==> src/rtl/vga_pkg.sv <==
// vga_pkg
// Shared definitions for the VGA timing generator:
//   - default 640x480@60 timing constants (pixels / lines)
//   - comparator width for the axis counters
//   - helpers deriving axis totals and sync-pulse bounds from timing values
//   - encoding of the run-control FSM states
package vga_pkg;

  localparam int H_ACTIVE_DEF = 640;
  localparam int H_FP_DEF     = 16;
  localparam int H_SYNC_DEF   = 96;
  localparam int H_BP_DEF     = 48;
  localparam int V_ACTIVE_DEF = 480;
  localparam int V_FP_DEF     = 10;
  localparam int V_SYNC_DEF   = 2;
  localparam int V_BP_DEF     = 33;

  localparam int CNT_W = 10;

  typedef enum logic [1:0] {
    ST_IDLE  = 2'd0,
    ST_RUN   = 2'd1,
    ST_DRAIN = 2'd2
  } vgaState_e;

  // Total positions on one axis (active + porches + sync), e.g. 800 / 525.
  function automatic int axisTotal(input int active, input int fp,
                                   input int sync, input int bp);
    return active + fp + sync + bp;
  endfunction

  // First position of the sync pulse, e.g. 656 horizontally.
  function automatic int syncStart(input int active, input int fp);
    return active + fp;
  endfunction

  // Last position of the sync pulse (inclusive), e.g. 751 horizontally.
  function automatic int syncEnd(input int active, input int fp, input int sync);
    return active + fp + sync - 1;
  endfunction

endpackage

==> src/rtl/vga_axis_counter.sv <==
// vga_axis_counter
// One axis (horizontal or vertical) position counter, counting 0..TOTAL-1.
// Ports:
//   clk, rst  : clock, asynchronous active-high reset
//   clr_i     : hold the count at zero
//   inc_i     : advance by one this cycle (wraps TOTAL-1 -> 0)
//   count_o   : current registered count
//   next_o    : value the count takes at the next edge
//   wrap_o    : high when this cycle's increment wraps TOTAL-1 -> 0
module vga_axis_counter
  import vga_pkg::*;
#(
  parameter int TOTAL = 800
) (
  input  logic             clk,
  input  logic             rst,
  input  logic             clr_i,
  input  logic             inc_i,
  output logic [CNT_W-1:0] count_o,
  output logic [CNT_W-1:0] next_o,
  output logic             wrap_o
);

  localparam logic [CNT_W-1:0] LAST = CNT_W'(TOTAL - 1);

  logic [CNT_W-1:0] count_q;
  logic [CNT_W-1:0] count_d;

  // Next count: clear wins over increment; the wrap keeps the count below TOTAL.
  always_comb begin
    count_d = count_q;
    if (clr_i) begin
      count_d = '0;
    end else if (inc_i) begin
      count_d = (count_q == LAST) ? '0 : count_q + CNT_W'(1);
    end
  end

  // Count register.
  always_ff @(posedge clk or posedge rst) begin
    if (rst) begin
      count_q <= '0;
    end else begin
      count_q <= count_d;
    end
  end

  assign wrap_o  = inc_i && !clr_i && (count_q == LAST);
  assign count_o = count_q;
  assign next_o  = count_d;

endmodule

==> src/rtl/vga_timing_gen.sv <==
// vga_timing_gen
// VGA sync/position generator with a run-control FSM (IDLE / RUN / DRAIN).
// Ports:
//   clk, rst     : clock, asynchronous active-high reset
//   pix_en       : pixel strobe; counters only move on cycles where it is high
//   en           : run request; dropping it lets the current frame finish
//   hsync, vsync : active-low sync pulses (held high in IDLE)
//   video_on     : high inside the active picture while running
//   pixel_x/y    : current column / line
//   frame_start  : one-cycle pulse when a frame begins at (0,0) in RUN
//   busy         : high in RUN or DRAIN
// Every output is a register loaded from the same next-state values, so all
// of them describe the same (pixel_x, pixel_y) on every cycle.
module vga_timing_gen
  import vga_pkg::*;
#(
  parameter int H_ACTIVE = H_ACTIVE_DEF,
  parameter int H_FP     = H_FP_DEF,
  parameter int H_SYNC   = H_SYNC_DEF,
  parameter int H_BP     = H_BP_DEF,
  parameter int V_ACTIVE = V_ACTIVE_DEF,
  parameter int V_FP     = V_FP_DEF,
  parameter int V_SYNC   = V_SYNC_DEF,
  parameter int V_BP     = V_BP_DEF
) (
  input  logic       clk,
  input  logic       rst,
  input  logic       pix_en,
  input  logic       en,
  output logic       hsync,
  output logic       vsync,
  output logic       video_on,
  output logic [9:0] pixel_x,
  output logic [9:0] pixel_y,
  output logic       frame_start,
  output logic       busy
);

  localparam int H_TOTAL = axisTotal(H_ACTIVE, H_FP, H_SYNC, H_BP);
  localparam int V_TOTAL = axisTotal(V_ACTIVE, V_FP, V_SYNC, V_BP);

  localparam logic [CNT_W-1:0] H_ACT_C = CNT_W'(H_ACTIVE);
  localparam logic [CNT_W-1:0] V_ACT_C = CNT_W'(V_ACTIVE);
  localparam logic [CNT_W-1:0] H_SS_C  = CNT_W'(syncStart(H_ACTIVE, H_FP));
  localparam logic [CNT_W-1:0] H_SE_C  = CNT_W'(syncEnd(H_ACTIVE, H_FP, H_SYNC));
  localparam logic [CNT_W-1:0] V_SS_C  = CNT_W'(syncStart(V_ACTIVE, V_FP));
  localparam logic [CNT_W-1:0] V_SE_C  = CNT_W'(syncEnd(V_ACTIVE, V_FP, V_SYNC));

  vgaState_e        state_q, state_d;
  logic             advance, clrCnt, vInc, hWrap, vWrap;
  logic [CNT_W-1:0] hCnt_q, hCnt_d, vCnt_q, vCnt_d;
  logic             hsync_q, hsync_d, vsync_q, vsync_d;
  logic             videoOn_q, videoOn_d;
  logic             frameStart_q, frameStart_d;
  logic             busy_q, busy_d;

  // Counters sit at zero in IDLE and move only on pixel strobes otherwise.
  assign clrCnt  = (state_q == ST_IDLE);
  assign advance = pix_en && (state_q != ST_IDLE);
  assign vInc    = advance && hWrap;

  vga_axis_counter #(.TOTAL(H_TOTAL)) uHCounter (
    .clk     (clk),
    .rst     (rst),
    .clr_i   (clrCnt),
    .inc_i   (advance),
    .count_o (hCnt_q),
    .next_o  (hCnt_d),
    .wrap_o  (hWrap)
  );

  vga_axis_counter #(.TOTAL(V_TOTAL)) uVCounter (
    .clk     (clk),
    .rst     (rst),
    .clr_i   (clrCnt),
    .inc_i   (vInc),
    .count_o (vCnt_q),
    .next_o  (vCnt_d),
    .wrap_o  (vWrap)
  );

  // Next state and next outputs. vWrap marks the strobe on which the
  // counters leave (last,last) for (0,0), i.e. the end of a frame.
  // If en comes back on that very strobe, DRAIN resumes as RUN and the new
  // frame is announced like any other.
  always_comb begin
    state_d = state_q;
    case (state_q)
      ST_IDLE:  if (en && pix_en) state_d = ST_RUN;
      ST_RUN:   if (!en) state_d = ST_DRAIN;
      ST_DRAIN: begin
        if (en) begin
          state_d = ST_RUN;
        end else if (vWrap) begin
          state_d = ST_IDLE;
        end
      end
      default:  state_d = ST_IDLE;
    endcase

    busy_d       = (state_d != ST_IDLE);
    videoOn_d    = busy_d && (hCnt_d < H_ACT_C) && (vCnt_d < V_ACT_C);
    hsync_d      = !(busy_d && (hCnt_d >= H_SS_C) && (hCnt_d <= H_SE_C));
    vsync_d      = !(busy_d && (vCnt_d >= V_SS_C) && (vCnt_d <= V_SE_C));
    frameStart_d = (state_d == ST_RUN) && ((state_q == ST_IDLE) || vWrap);
  end

  // State and output registers.
  always_ff @(posedge clk or posedge rst) begin
    if (rst) begin
      state_q      <= ST_IDLE;
      hsync_q      <= 1'b1;
      vsync_q      <= 1'b1;
      videoOn_q    <= 1'b0;
      frameStart_q <= 1'b0;
      busy_q       <= 1'b0;
    end else begin
      state_q      <= state_d;
      hsync_q      <= hsync_d;
      vsync_q      <= vsync_d;
      videoOn_q    <= videoOn_d;
      frameStart_q <= frameStart_d;
      busy_q       <= busy_d;
    end
  end

  assign hsync       = hsync_q;
  assign vsync       = vsync_q;
  assign video_on    = videoOn_q;
  assign pixel_x     = hCnt_q;
  assign pixel_y     = vCnt_q;
  assign frame_start = frameStart_q;
  assign busy        = busy_q;

endmodule

==> config.mk <==
export PLATFORM = ihp-sg13g2
export DESIGN_NAME = vga_timing_gen
export DESIGN_NICKNAME = d
export VERILOG_FILES = /design/src/rtl/vga_pkg.sv /design/src/rtl/vga_axis_counter.sv /design/src/rtl/vga_timing_gen.sv
export SDC_FILE = /design/constraint.sdc
export NUM_CORES = 1
export LEC_CHECK = 0
export BUFFER_PORTS_ARGS = -buffer_cell sg13g2_buf_2
export CORE_MARGIN = 22
export CORE_UTILIZATION = 50
export CTS_BUF_LIST = sg13g2_buf_4 sg13g2_buf_8 sg13g2_buf_16
export DETAILED_ROUTE_END_ITERATION = 7
export PLACE_DENSITY = 0.74
export RECOVER_POWER = 25
export SETUP_SLACK_MARGIN = 0.05
export SYNTH_ARGS = -nofsm -noshare
export SYNTH_HDL_FRONTEND = slang
export SYNTH_SLANG_ARGS = --single-unit
==> constraint.sdc <==
create_clock -name clk -period 1.6 [get_ports clk]
set_input_delay 0.08 -clock clk [delete_from_list [all_inputs] [get_ports clk]]
set_output_delay 0.08 -clock clk [all_outputs]
set_load 0.02 [all_outputs]
==> ihp-sg13g2_excerpts/config.mk <==
# Some lines of ihp-sg13g2/config.mk
# The design's config.mk overrides what is set with ?=.
export DONT_USE_CELLS += \
sg13g2_lgcp_1 \
sg13g2_sighold \
sg13g2_slgcp_1 \
sg13g2_dfrbp_2
export IO_PLACER_V ?= Metal2
export IO_PLACER_H ?= Metal3
export CORE_MARGIN ?= 17.5
export PLACE_DENSITY ?= 0.65
export MIN_ROUTING_LAYER    ?= Metal2
export MAX_ROUTING_LAYER    ?= Metal5
==> ihp-sg13g2_excerpts/tech.lef <==
# Some lines of ihp-sg13g2/lef/sg13g2_tech.lef
LAYER Metal2
  TYPE ROUTING ;
  DIRECTION VERTICAL ;
  PITCH 0.48 ;
  WIDTH 0.20 ;
END Metal2
LAYER Metal3
  TYPE ROUTING ;
  DIRECTION HORIZONTAL ;
  PITCH 0.42 ;
  WIDTH 0.20 ;
END Metal3
LAYER Metal4
  TYPE ROUTING ;
  DIRECTION VERTICAL ;
  PITCH 0.48 ;
  WIDTH 0.20 ;
END Metal4
LAYER Metal5
  TYPE ROUTING ;
  DIRECTION HORIZONTAL ;
  PITCH 0.42 ;
  WIDTH 0.20 ;
END Metal5
# Some lines of ihp-sg13g2/lef/sg13g2_stdcell.lef
SITE CoreSite
  CLASS CORE ;
  SIZE 0.48 BY 3.78 ;
END CoreSite
==> ihp-sg13g2_excerpts/setRC.tcl <==
# Some lines of ihp-sg13g2/setRC.tcl
# kohm/um and pF/um, for estimates until the routed wires are extracted.
set_layer_rc -layer Metal2 -resistance 2.53519E-03 -capacitance 1.69121E-04
set_layer_rc -layer Metal3 -resistance 1.54329E-03 -capacitance 1.82832E-04
set_layer_rc -layer Metal4 -resistance 6.31424E-04 -capacitance 1.66454E-04
set_layer_rc -layer Metal5 -resistance 6.84051E-04 -capacitance 8.57431E-05
set_wire_rc -signal -resistance 2.07259E-03 -capacitance 1.73072E-04
set_wire_rc -clock -resistance 2.48603E-03 -capacitance 1.44812E-04
==> ihp-sg13g2_excerpts/cells.lib <==
/* Excerpt of the cell library that the flow read, with its values unchanged. It holds, for a
   selection of cell families, the type with the most instances after synthesis of run 1. Some cells
   of the worst setup path after layout of run 1 are included. Delay tables are given for some arcs
   of that path. Everything else is left out. */
/* ihp-sg13g2/lib/sg13g2_stdcell_typ_1p20V_25C.lib */
library (sg13g2_stdcell_typ_1p20V_25C) {
  delay_model : table_lookup;
  capacitive_load_unit (1,pf);
  leakage_power_unit : "1pW";
  time_unit : "1ns";
  voltage_unit : "1V";
  nom_temperature : 25;
  nom_voltage : 1.2;
  operating_conditions (sg13g2_stdcell_typ_1p20V_25C) {
    process : 1;
    temperature : 25;
    voltage : 1.2;
  }
  lu_table_template (TIMING_DELAY_7x7ds1) {
    variable_1 : input_net_transition;
    variable_2 : total_output_net_capacitance;
  }
  cell (sg13g2_dfrbpq_1) {
    area : 48.9888;
    cell_leakage_power : 510.516;
    pin (Q) {
      direction : "output";
      function : "IQ";
      timing () {
        related_pin : "CLK";
        timing_sense : non_unate;
        timing_type : rising_edge;
        cell_rise (TIMING_DELAY_7x7ds1) {
          index_1 ("0.0186, 0.0966, 0.174, 0.3294, 0.6408, 1.263, 2.5074");
          index_2 ("0.001, 0.0234, 0.039, 0.0648, 0.108, 0.18, 0.3");
          values ( \
            "0.156312, 0.221556, 0.264872, 0.336742, 0.456284, 0.655461, 0.98727", \
            "0.193883, 0.259702, 0.303134, 0.374646, 0.494267, 0.693571, 1.02603", \
            "0.219552, 0.28525, 0.328671, 0.400172, 0.519756, 0.718981, 1.05283", \
            "0.258003, 0.323679, 0.367198, 0.438686, 0.558207, 0.75734, 1.0894", \
            "0.313349, 0.378983, 0.422406, 0.494019, 0.613563, 0.812697, 1.14462", \
            "0.389671, 0.455303, 0.498808, 0.570266, 0.689911, 0.889149, 1.22102", \
            "0.492522, 0.55849, 0.601935, 0.673454, 0.793027, 0.992345, 1.32417" \
          );
        }
      }
    }
    pin (CLK) {
      direction : "input";
      capacitance : 0.00276968;
    }
    pin (D) {
      direction : "input";
      capacitance : 0.00141962;
    }
    pin (RESET_B) {
      direction : "input";
      capacitance : 0.00508666;
    }
    ff (IQ,IQN) {
      clear : "RESET_B'";
      clocked_on : "CLK";
      next_state : "D";
    }
  }
  cell (sg13g2_nand2_1) {
    area : 7.2576;
    cell_leakage_power : 81.2456;
    pin (Y) {
      direction : "output";
      function : "!(A*B)";
    }
    pin (A) {
      direction : "input";
      capacitance : 0.00288593;
    }
    pin (B) {
      direction : "input";
      capacitance : 0.00297812;
    }
  }
  cell (sg13g2_nand4_1) {
    area : 10.8864;
    pin (Y) {
      direction : "output";
      function : "!(A*B*C*D)";
      timing () {
        related_pin : "B";
        timing_sense : negative_unate;
        timing_type : combinational;
        cell_fall (TIMING_DELAY_7x7ds1) {
          index_1 ("0.0186, 0.0966, 0.174, 0.3294, 0.6408, 1.263, 2.5074");
          index_2 ("0.001, 0.0234, 0.039, 0.0648, 0.108, 0.18, 0.3");
          values ( \
            "0.0712232, 0.249198, 0.371532, 0.573904, 0.912287, 1.4768, 2.41725", \
            "0.0971045, 0.281225, 0.404159, 0.607289, 0.945852, 1.51009, 2.45048", \
            "0.115536, 0.311595, 0.435433, 0.638403, 0.97753, 1.54208, 2.48256", \
            "0.142168, 0.366828, 0.495835, 0.701153, 1.0408, 1.60588, 2.54714", \
            "0.179651, 0.458491, 0.602686, 0.821321, 1.16821, 1.73442, 2.67545", \
            "0.235331, 0.597597, 0.774187, 1.02576, 1.4034, 1.98936, 2.93715", \
            "0.322433, 0.80121, 1.02814, 1.34115, 1.78887, 2.44142, 3.4374" \
          );
        }
      }
    }
    pin (A) {
      direction : "input";
      capacitance : 0.00287103;
    }
    pin (B) {
      direction : "input";
      capacitance : 0.00301034;
    }
    pin (C) {
      direction : "input";
      capacitance : 0.00302907;
    }
    pin (D) {
      direction : "input";
      capacitance : 0.00299934;
    }
  }
  cell (sg13g2_nor2_1) {
    area : 7.2576;
    cell_leakage_power : 82.9235;
    pin (Y) {
      direction : "output";
      function : "!(A+B)";
    }
    pin (A) {
      direction : "input";
      capacitance : 0.00304068;
    }
    pin (B) {
      direction : "input";
      capacitance : 0.00291906;
    }
  }
  cell (sg13g2_nor4_1) {
    area : 10.8864;
    pin (Y) {
      direction : "output";
      function : "!(A+B+C+D)";
      timing () {
        related_pin : "A";
        timing_sense : negative_unate;
        timing_type : combinational;
        cell_fall (TIMING_DELAY_7x7ds1) {
          index_1 ("0.0186, 0.0966, 0.174, 0.3294, 0.6408, 1.263, 2.5074");
          index_2 ("0.001, 0.0234, 0.039, 0.0648, 0.108, 0.18, 0.3");
          values ( \
            "0.0294734, 0.0841917, 0.119816, 0.177803, 0.274208, 0.433464, 0.698707", \
            "0.0639679, 0.132061, 0.169319, 0.227839, 0.323972, 0.483365, 0.748641", \
            "0.0853392, 0.169681, 0.212343, 0.274989, 0.373014, 0.532601, 0.797601", \
            "0.115183, 0.227509, 0.280533, 0.355679, 0.464261, 0.629358, 0.894887", \
            "0.155886, 0.312346, 0.384369, 0.481438, 0.615874, 0.806098, 1.08838", \
            "0.207717, 0.431907, 0.533237, 0.666376, 0.84762, 1.08909, 1.42532", \
            "0.26851, 0.585611, 0.733777, 0.926974, 1.1774, 1.51108, 1.94764" \
          );
        }
      }
    }
    pin (A) {
      direction : "input";
      capacitance : 0.00298675;
    }
    pin (B) {
      direction : "input";
      capacitance : 0.003003;
    }
    pin (C) {
      direction : "input";
      capacitance : 0.00297233;
    }
    pin (D) {
      direction : "input";
      capacitance : 0.00283259;
    }
  }
}
-- Use of the excerpt's cells after synthesis of run 1
- instances and area (library cell ; number ; area (µm²)):
    dfrbpq_1 ; 27 ; 1322.7
    nor2_1 ; 24 ; 174.2
    nand2_1 ; 14 ; 101.6
    nor4_1 ; 6 ; 65.3
    nand4_1 ; 5 ; 54.4
    other types (20) ; 73 ; 792.9
    all cells ; 149 ; 2511.1

-- Cell delays on the worst setup path of the routed design of run 1
With extracted wires. A load is pins plus wire; the timer also models wire resistance, so a delay can differ from the table's value at that load.
- path type: reg2reg
- clock arrival at the launching flip-flop: 0.1935 ns
- arc by arc (library cell ; pins ; edge in and out ; wire delay to the input (ns) ; input transition (ns) ; fanout ; load capacitance (pF) ; cell delay (ns) ; arrival at the output (ns)):
    dfrbpq_1 ; CLK -> Q ; rise -> rise ; 0.0000 ; 0.0487 ; 6 ; 0.0281 ; 0.2492 ; 0.4427
    nand4_1 ; A -> Y ; rise -> fall ; 0.0002 ; 0.1197 ; 3 ; 0.0163 ; 0.2188 ; 0.6617
    nor4_2 ; D -> Y ; fall -> rise ; 0.0003 ; 0.2129 ; 4 ; 0.0162 ; 0.2094 ; 0.8713
    nand4_1 ; B -> Y ; rise -> fall ; 0.0002 ; 0.2071 ; 2 ; 0.0083 ; 0.1868 ; 1.0583
    buf_1 ; A -> X ; fall -> fall ; 0.0001 ; 0.1409 ; 2 ; 0.0087 ; 0.1167 ; 1.1750
    o21ai_1 ; A1 -> Y ; fall -> rise ; 0.0001 ; 0.0392 ; 2 ; 0.0104 ; 0.1403 ; 1.3154
    buf_2 ; A -> X ; rise -> rise ; 0.0001 ; 0.1335 ; 3 ; 0.0143 ; 0.1258 ; 1.4413
    nor4_1 ; A -> Y ; rise -> fall ; 0.0003 ; 0.0434 ; 1 ; 0.0025 ; 0.0444 ; 1.4860
- arrival time: 1.4860 ns
- required time: 1.6697 ns
- setup slack: 0.1836 ns

==> results of run 1 <==
[flip-flops by register name, summed over array words and instances (netlist names)]
register           flops
busy                   1
frame_start            1
hsync                  1
state_q                2
uHCounter.count_o     10
uVCounter.count_o     10
video_on               1
vsync                  1
[stage by stage]
stage / hold WS [ps] / cells / instance area (µm²) / worst slack, ps / util [%]
floorplan: 133 / 149 / 2510 / 180 / -
global placement: 220 / 182 / 2790 / 201 / 58.2
detailed placement: 228 / 182 / 2790 / 19.9 / 58.2
CTS: 17.0 / 189 / 2880 / 55.8 / 60.0
global route: 21.7 / 192 / 2900 / 44.3 / 60.5
finish: 21.3 / 192 / 2900 / 184 / 60.5
[repair_timing]
| item | in CTS | in global routing |
|---|---|---|
| setup buffers | 1 | 3 |
| endpoints found under the setup margin | 1 | 11 |
| gates resized for setup | 0 | 0 |
| pin swaps | 1 | 3 |
| cloned | 0 | 0 |
[critical path: cells and delay by family, from the launching register on]
family / cells / cell delay, ps
AO/OA/AOI/OAI: 1 / 140
buffers and inverters: 2 / 250
AND/OR/NAND/NOR: 4 / 660
flip-flops: 1 / 250
[cells by family (layout without fill, tap and decap cells)]
family          count (synthesis)  after routing  synth area share (%)
xor+xnor                       18             18                  10.4
compound gates                 13             13                  5.13
flops                          27             27                  52.7
buf+inv                        13             56                  3.40
simple gates                   78             78                  28.4
[routing by layer]
metal / up-vias / part of all wire [%] / GRT usage, %
Metal1: 613 / - / -
Metal2: 552 / 51 / 12.4
Metal3: 35 / 45 / 8.17
Metal4: 4 / 3.2 / 0
Metal5: - / 0.13 / 0
[worst paths after layout]
path	end	slack, ps	cells past startpoint
setup / recovery	video_on$_DFF_PP0_	180	7
setup reg to reg	video_on$_DFF_PP0_	180	7
hold reg to reg	state_q[1]$_DFF_PP0_	360	2
max in group asynchronous	uHCounter.count_o[7]$_DFF_PP0_	1080	3
min in group asynchronous	state_q[1]$_DFF_PP0_	230	2
hold / removal	state_q[1]$_DFF_PP0_	20	2
[final cells by class]
type,instances,area share [%]
Clock buffer,5,2.50
Clock inverter,1,0.188
Inverter,9,1.69
Multi-Input combinational cell,109,38.0
Sequential cell,27,45.6
Timing Repair Buffer,41,12.1
[layout by cell type, fill, tap and decap left out, drive strengths merged]
master,count
inv,10
and2,2
nand3,5
a21oi,8
xor2,9
and4,3
nand3b,4
a221oi,1
nand2b,1
buf,46
nand4,5
or2,5
o21ai,4
or3,1
nor2,24
nor4,7
nor3,6
nand2,14
dfrbpq,27
xnor2,9
or4,1
[power breakdown]
| group | switching [mW] | internal (mW) |
|---|---|---|
| registers | 0.0133 | 0.937 |
| logic | 0.0589 | 0.0320 |
| clock network | 0.129 | 0.117 |
| total | 0.201 | 1.09 |
==> reports/metrics.csv, run 1 <==
metric,value,unit
outcome,finished clean,
Post-Syn Area,2510,µm²
"critical path, cell by cell",nand4_1 > nor4_2 > nand4_1 > buf_1 > o21ai_1 > buf_2 > nor4_1,
Post-Route WL,4540,µm
startpoint types,flip-flop,
grt ovf,0,
library cells used by synthesis,25,
GPL Wtd Cong,0.483,
multi-input logic area,1100,µm²
mean post-synth cell area,16.9,µm²
Std-Cell Rows,18,
H-tree levels,2,
Critical path origin,uHCounter.count_o[0]$_DFF_PP0_,
GRT Util Overall,5.01,%
CTS max path bufs,2,
die height,115,µm
Worst R2R Start,uHCounter.count_o[0]$_DFF_PP0_,
Leak,132,nW
Area contributors post-synth,"dfrbpq_1, nor2_1, xnor2_1",
core footprint,4800,µm²
synth cell count leaders,"dfrbpq_1, nor2_1, nand2_1",
# hold bufs at CTS,0,
1st-iter DRT viols,70,
largest net degree at the start of global routing,9,
dominant synthesized flop cell,dfrbpq_1,
hpwl dp,3580,µm
diode count,0,
DRC,0,
fillers,254,
Worst-Skew Late Latency,190,ps
TritonCTS Sinks,27,
CP peak stage delay,250,ps
"most used cell, CP",nand4_1,
Worst slew margin,89.9,%
post-DR wirelength/cell,23.6,µm
clock root cell,buf_4,
data required time at the worst endpoint,1670,ps
peak supply drop,2.95,mV
Synth Register Bits,27,
IO Port Bufs,28,
fmax,706,MHz
CP Class,flip-flop to flip-flop,
Clock Skew,6.21,ps
initial antenna violation count,0,
Synth Warn #,1,
Tmin final,1420,ps
Pre-Repair DR Iteration Count,4,
CP Data Arrival Time,1490,ps
global-route wire length before repair,7140,µm
"Seq/Total Area, Yosys",52.7,%
Metal2 WL,2320,µm
most frequent cell after synthesis,dfrbpq_1,
setup_tns,0,ps
CTS tree,done,
fraction of layout cells with a size suffix above 1,19.3,%
Pwr per Cell Area,444,nW/µm²
Ports,29,
Die X,115,µm
HP Start,en,
Power Total,1.29,mW
"area leader, netlist",dfrbpq_1,
max-fanout violation count,0,
Synth top area share,52.7,%
"Net Count, Synth",153,
"Hold Vio Cnt, Final",0,
cell count after synthesis,149,
max cap viols,0,
Area growth syn-to-layout,15.6,%
Vias/cell,6.27,
CTS buffer count,5,
Metal4 WL,147,µm
Clock Pin Slew Worst Setup and Hold Paths,50,ps
CP endpoint kind,flip-flop,
vias in the first global route,1193,
"Net count, final",197,
Initial Utilization,52.3,%
worst-margin pin slew,254,ps
FF+latch area,1320,µm²
"Slew Viols, Final",0,
unrepaired setup endpoints after global routing,false,
vias,1204,
fin crit share,88.5,%
maximum fanout along the worst path,6,
HP Class,primary input to flip-flop,
TAP cells,0,
die area,13200,µm²
Worst path slowest cell,dfrbpq_1,
DR WL Metal3,2060,µm
setup violators final,0,
DRT antenna net count,0,
(Power assumes the default switching activity.)
==> run 2: changes to the inputs <==
--- a/config.mk
+++ b/config.mk
@@ -5,12 +5,14 @@
 export SDC_FILE = /design/constraint.sdc
 export NUM_CORES = 1
 export LEC_CHECK = 0
+export ABC_AREA = 1
 export BUFFER_PORTS_ARGS = -buffer_cell sg13g2_buf_2
+export CAP_MARGIN = 20
 export CORE_MARGIN = 22
 export CORE_UTILIZATION = 50
 export CTS_BUF_LIST = sg13g2_buf_4 sg13g2_buf_8 sg13g2_buf_16
 export DETAILED_ROUTE_END_ITERATION = 7
-export PLACE_DENSITY = 0.74
+export PLACE_DENSITY = 0.75
 export RECOVER_POWER = 25
 export SETUP_SLACK_MARGIN = 0.05
 export SYNTH_ARGS = -nofsm -noshare
==> reports/metrics.csv, run 2 <==
metric,value,unit,change
largest net degree at the start of global routing,9,,unchanged
"Slew Viols, Final",0,,unchanged
Vias/cell,5.58,,-11%
GPL Wtd Cong,0.483,,about the same
Ports,29,,unchanged
Critical path origin,uHCounter.count_o[0]$_DFF_PP0_,,
Switching Power,0.244,mW,+21%
"Net count, final",244,,+24%
Die X,113,µm,-1.3%
fin crit share,102,%,+13 points
diode count,0,,unchanged
DRT antenna net count,0,,unchanged
Tmin final,1630,ps,+212 ps
Synth Register Bits,27,,unchanged
Metal4 WL,339,µm,+130%
fillers,259,,+2.0%
DRC,0,,unchanged
max cap viols,0,,unchanged
Std-Cell Rows,18,,unchanged
H-tree levels,2,,unchanged
Synth top area share,55.1,%,+2.4 points
vias,1333,,+11%
peak supply drop,3.66,mV,+24%
fraction of layout cells with a size suffix above 1,21.3,%,+2.1 points
placed cells,201,,+10%
dominant synthesized flop cell,dfrbpq_1,,
"most used cell, CP",buf_1,,
"Seq/Total Area, Yosys",55.1,%,+2.4 points
Worst slew margin,91.0,%,+1.2 points
Clock Skew,6.37,ps,+0.158 ps
HP Class,primary input to asynchronous set/reset pin,,
final worst slack,-28.1,ps,-212 ps
mean post-synth cell area,14.8,µm²,-12%
Worst-Skew Late Latency,200,ps,about the same
global-route wire length before repair,7240,µm,+1.5%
unrepaired setup endpoints after global routing,true,,
grt ovf,0,,unchanged
CP peak stage delay,210,ps,-40 ps
max-fanout violation count,0,,unchanged
data required time at the worst endpoint,1680,ps,about the same
Area growth syn-to-layout,28.1,%,
sw frac,17.9,%,+2.2 points
library cells used by synthesis,21,,-16%
initial antenna violation count,0,,unchanged
die height,113,µm,-1.3%
Worst path slowest cell,dfrbpq_2,,
Area contributors post-synth,"dfrbpq_1, inv_1, nor2_1",,
startpoint types,flip-flop,,
clock root cell,buf_4,,
worst-margin pin slew,226,ps,-28.9 ps
# hold bufs at CTS,0,,unchanged
CTS tree,done,,
die area,12800,µm²,-2.7%
TritonCTS Sinks,27,,unchanged
post-route insts no fill,239,,+24%
GRT Util Overall,5.29,%,+0.28 points
"most common cell after layout, fill and taps aside",buf_1,,
Leak,112,nW,-15%
core footprint,4700,µm²,-2.0%
Pre-Repair DR Iteration Count,4,,unchanged
CTS max path bufs,2,,unchanged
"Net Count, Synth",166,,+8.5%
CP endpoint kind,flip-flop,,
part of the power in registers,70.6,%,-3.2 points
DR WL Metal3,1930,µm,-6.5%
CP Data Arrival Time,1710,ps,+220 ps
CP Class,flip-flop to flip-flop,,
Metal2 WL,2740,µm,+18%
synth cell count leaders,"inv_1, dfrbpq_1, nor2_1",,
worst hold slack,85.9,ps,+64.6 ps
Pwr per Cell Area,444,nW/µm²,+0.13%
1st-iter DRT viols,90,,+29%
maximum fanout along the worst path,3,,-3
Clock Pin Slew Worst Setup and Hold Paths,50,ps,about the same
failing checks,setup timing,,
fmax,614,MHz,-13%
Post-Syn Area,2400,µm²,-4.3%
most frequent cell after synthesis,inv_1,,
Initial Utilization,51.1,%,-1.2 points
Synth Warn #,1,,unchanged
setup violators final,1,,+1
CTS buffer count,5,,unchanged
Clk pwr share,18.7,%,-0.4 points
"area leader, netlist",dfrbpq_1,,
IO Port Bufs,28,,unchanged
outcome,finished with violations,,
most frequent cells in the layout,"buf_1, inv_1, dfrbpq_1",,
Comb pwr share,10.7,%,+3.6 points
Post-Route WL,5020,µm,+11%
cell count after synthesis,162,,+8.7%
Worst R2R Start,uHCounter.count_o[0]$_DFF_PP0_,,
TAP cells,0,,unchanged
Internal Power,1.12,mW,+3.3%
"critical path, cell by cell",nand2_2 > buf_1 > buf_1 > buf_1 > buf_1 > buf_1 > buf_1 > buf_1 > buf_1 > buf_1 > buf_1 > buf_1 > buf_1 > buf_1 > buf_1 > buf_1 > buf_1 > buf_1 > buf_1 > a21oi_2,,
vias in the first global route,1205,,+1.0%
Final Util,65.4,%,+5.0 points
hpwl dp,3580,µm,+0.18%
"Hold Vio Cnt, Final",0,,unchanged
post-DR wirelength/cell,21.0,µm,-11%
## run 2: changes by cell type in the layout (fill, tap and decap cells not counted), moves of 4 or more
| cell | delta |
|---|---|
| buf_1 | +35 |
| buf_2 | -4 |
| inv_1 | +24 |
| nand2_2 | +5 |
| nor2_2 | +6 |
| nor3_1 | +9 |
| nor4_1 | -5 |
| or2_1 | -4 |
| xnor2_1 | -7 |
| xor2_1 | -8 |
## run 2: per-layer routing
layer	track usage [%]	share of wire (%)	up-vias
Metal5	0	0.18	-
Metal4	0.116	6.8	2
Metal2	14.8	55	579
Metal1	-	-	684
Metal3	7.27	38	68
## run 2: logic make-up after synthesis
family	Yosys count	synth area share, %
simple gates	86	31.1
buf+inv	37	8.61
flops	27	55.1
compound gates	9	3.40
xor+xnor	3	1.81
## run 2: final timing paths
kind | end | slack [ps] | depth (start not counted)
worst max register to register | uHCounter.count_o[1]$_DFF_PP0_ | -30 | 20
min in group clk | state_q[0]$_DFF_PP0_ | 90 | 3
worst min register to register | uVCounter.count_o[3]$_DFF_PP0_ | 330 | 2
worst min-delay path | uHCounter.count_o[0]$_DFF_PP0_ | 90 | 2
max in group asynchronous | uVCounter.count_o[6]$_DFF_PP0_ | 980 | 4
worst max-delay path | uHCounter.count_o[1]$_DFF_PP0_ | -30 | 20
## run 2: worst max-delay path, delay by kind of cell (launching register included)
family                 cells  cell delay, ps
AO/OA/AOI/OAI              1              60
flip-flops                 1             210
buffers and inverters     18            1200
AND/OR/NAND/NOR            1              60
## run 2: cell type report
| class | count | area, µm² | share of cell area (%) |
|---|---|---|---|
| sequential | 27 | 1320 | 43.0 |
| clock inverter | 1 | 5.44 | 0.177 |
| multi-input combinational | 98 | 905 | 29.4 |
| inverter | 36 | 201 | 6.54 |
| timing repair buffer | 72 | 568 | 18.5 |
| clock buffer | 5 | 72.6 | 2.36 |
## run 2: metrics by stage
stage | TNS [ps] | instance area, µm² | power (mW) | setup WS [ps]
finish | -28.1 | 3080 | 1.37 | -28.1
global route | -455 | 3080 | 1.41 | -163
CTS | 0 | 2820 | 1.35 | 51.3
detailed placement | 0 | 2740 | 1.09 | 72.4
global placement | 0 | 2740 | 1.09 | 150
floorplan | 0 | 2400 | 1.04 | 107
## run 2: power groups by stage
stage	Sequential [mW]	Combinational [mW]	Clock, mW
2_1_floorplan	0.989	0.0542	0
3_5_place_dp	0.976	0.117	0
5_1_grt	0.966	0.161	0.287
3_3_place_gp	0.974	0.115	0
6_report	0.965	0.146	0.256
4_1_cts	0.963	0.117	0.265
## run 2: what timing repair did
action	in CTS	in global routing
pin swaps	0	8
setup buffers	1	31
setup endpoints to repair	2	7
resized for setup	0	11
gates cloned	0	0
==> run 3: changes to the inputs <==
--- a/config.mk
+++ b/config.mk
@@ -9,12 +9,13 @@
 export BUFFER_PORTS_ARGS = -buffer_cell sg13g2_buf_2
 export CAP_MARGIN = 20
 export CORE_MARGIN = 22
-export CORE_UTILIZATION = 50
+export CORE_UTILIZATION = 48
 export CTS_BUF_LIST = sg13g2_buf_4 sg13g2_buf_8 sg13g2_buf_16
 export DETAILED_ROUTE_END_ITERATION = 7
-export PLACE_DENSITY = 0.75
+export PLACE_DENSITY = 0.72
 export RECOVER_POWER = 25
 export SETUP_SLACK_MARGIN = 0.05
 export SYNTH_ARGS = -nofsm -noshare
 export SYNTH_HDL_FRONTEND = slang
 export SYNTH_SLANG_ARGS = --single-unit
+export TNS_END_PERCENT = 100
==> reports/metrics.csv, run 3 (synthesis results as in run 2) <==
metric,value,unit,change
IO Port Bufs,28,,unchanged
most frequent cells in the layout,"inv_1, buf_2, dfrbpq_1",,
# hold bufs at CTS,0,,unchanged
hold endpoint,state_q[0]$_DFF_PP0_,,
Post-Route WL,4660,µm,-7.1%
TAP cells,0,,unchanged
vias,1211,,-9.2%
data required time at the worst endpoint,1670,ps,about the same
global-route wire length before repair,6790,µm,-6.3%
GRT Util Overall,4.89,%,-0.40 points
post-DR wirelength/cell,22.1,µm,+5.2%
CP Class,flip-flop to flip-flop,,
GPL Wtd Cong,0.486,,+0.46%
max cap viols,0,,unchanged
CTS max path bufs,2,,unchanged
Worst R2R Start,uHCounter.count_o[4]$_DFF_PP0_,,
largest net degree at the start of global routing,9,,unchanged
Pre-Repair DR Iteration Count,4,,unchanged
"Slew Viols, Final",0,,unchanged
Worst path slowest cell,dfrbpq_1,,
startpoint types,flip-flop,,
"most common cell after layout, fill and taps aside",inv_1,,
"Buf+Inv Stages, Crit Path",1,,-17
TritonCTS Sinks,27,,unchanged
DRC,0,,unchanged
reg2reg path depth,11,,-45%
H-tree levels,2,,unchanged
CTS buffer count,5,,unchanged
1st-iter DRT viols,83,,-7.8%
Worst-Skew Late Latency,190,ps,about the same
maximum fanout along the worst path,4,,+1
fraction of layout cells with a size suffix above 1,28.4,%,+7.1 points
setup violators final,0,,-1
unrepaired setup endpoints after global routing,true,,
HP Class,primary input to flip-flop,,
post-route design area,2910,µm²,-5.5%
flop-to-flop setup slack,90,ps,+120 ps
Crit path max-delay family,simple AND/OR/NAND/NOR gates,,
CP Data Arrival Time,1580,ps,-130 ps
Switching Power,0.226,mW,-7.4%
vias in the first global route,1141,,-5.3%
fin crit share,94.2,%,-7.6 points
core footprint,4800,µm²,+2.1%
CP endpoint kind,flip-flop,,
part of the power in registers,72.3,%,+1.7 points
placed cell area,2710,µm²,-1.1%
Power Total,1.34,mW,-2.2%
Leak,129,nW,+15%
"critical path, cell by cell",inv_1 > nor2_2 > nand4_1 > nor3_2 > nand3_1 > nor3_2 > nand2_1 > nand2_1 > nor2b_2 > nand3_1 > nor2_1,,
Tmin final,1510,ps,-121 ps
Area growth syn-to-layout,21.1,%,
outcome,finished clean,,
HP Start,en,,
clock root cell,buf_4,,
hold path cells,3,,
hpwl dp,3570,µm,-0.50%
Internal Power,1.11,mW,-1.0%
peak supply drop,7.04,mV,+93%
Clk pwr share,18.8,%,about the same
diode count,0,,unchanged
Std-Cell Rows,18,,unchanged
die height,115,µm,+1.3%
Clock Pin Slew Worst Setup and Hold Paths,50,ps,about the same
Die X,115,µm,+1.3%
CP peak stage delay,190,ps,-20 ps
Initial Utilization,50.0,%,-1.0 points
sw frac,16.9,%,-0.95 points
max-fanout violation count,0,,unchanged
Ports,29,,unchanged
CTS tree,done,,
Vias/cell,5.74,,+2.9%
fmax,663,MHz,+8.0%
die area,13200,µm²,+2.5%
Comb pwr share,8.9,%,-1.8 points
Pwr per Cell Area,460,nW/µm²,+3.5%
worst-margin pin slew,227,ps,+1.32 ps
DRT antenna net count,0,,unchanged
Worst slew margin,91.0,%,about the same
"Hold Vio Cnt, Final",0,,unchanged
"Net count, final",216,,-11%
grt ovf,0,,unchanged
RR Endpoint,vsync$_DFF_PP1_,,
initial antenna violation count,0,,unchanged
Clock Skew,5.27,ps,-1.10 ps
==> run 3: changes by cell type in the layout (fill, tap and decap cells not counted), sizes merged <==
cell  change
buf      -28
==> run 3: what timing repair did <==
item	in CTS	in global routing
setup buffers	1	7
resized for setup	1	13
pin swaps	0	4
endpoints found under the setup margin	2	4
==> run 3: area by class of cell <==
cell class / instances / area [µm²]
Clock inverter: 1 / 5.44
Timing Repair Buffer: 44 / 374
Inverter: 36 / 200
Sequential cell: 27 / 1330
Multi-Input combinational cell: 98 / 929
Clock buffer: 5 / 72.6
Fill cell: 268 / 1890
==> run 3: per-layer routing <==
layer   routed length (µm)  track usage (%)
Metal3                1900             7.04
Metal5                   1                0
Metal4                 236                0
Metal2                2530             13.3
==> run 3: power by group through the flow <==
stage	Sequential, mW	Combinational, mW	Clock, mW
6_report	0.967	0.120	0.251
5_1_grt	0.969	0.133	0.283
4_1_cts	0.964	0.116	0.261
3_5_place_dp	0.977	0.116	0
3_3_place_gp	0.974	0.115	0
2_1_floorplan	0.989	0.0542	0
==> run 3: worst max-delay path by stage <==
stage	start	endpoint	slack, ps	depth (start not counted)
5_1_grt	uHCounter.count_o[7]$_DFF_PP0_	vsync$_DFF_PP1_	-9	10
4_1_cts	uHCounter.count_o[0]$_DFF_PP0_	video_on$_DFF_PP0_	100	15
3_5_place_dp	uHCounter.count_o[0]$_DFF_PP0_	vsync$_DFF_PP1_	60	10
2_1_floorplan	uHCounter.count_o[0]$_DFF_PP0_	video_on$_DFF_PP0_	110	11
6_report	uHCounter.count_o[4]$_DFF_PP0_	vsync$_DFF_PP1_	90	11
3_3_place_gp	uHCounter.count_o[0]$_DFF_PP0_	video_on$_DFF_PP0_	110	11
==> run 3: worst register-to-register path, stage delays in order (launching register included) <==
cell and delay (ps):
dfrbpq_1 190, inv_1 80, nor2_2 60, nand4_1 190
nor3_2 160, nand3_1 170, nor3_2 150, nand2_1 70
nand2_1 40, nor2b_2 130, nand3_1 90, nor2_1 70
==> run 3: through the flow <==
step	hold WS, ps	std cells	setup WS (ps)	TNS, ps	util (%)
final	88.5	211	92.7	0	60.6
after global routing	86.1	211	-9.45	-18.4	60.6
after CTS	80.9	204	98.5	0	58.4
after detailed placement	287	197	58.4	0	56.4
after global placement	277	197	105	0	56.4
after floorplan	191	162	107	0	-
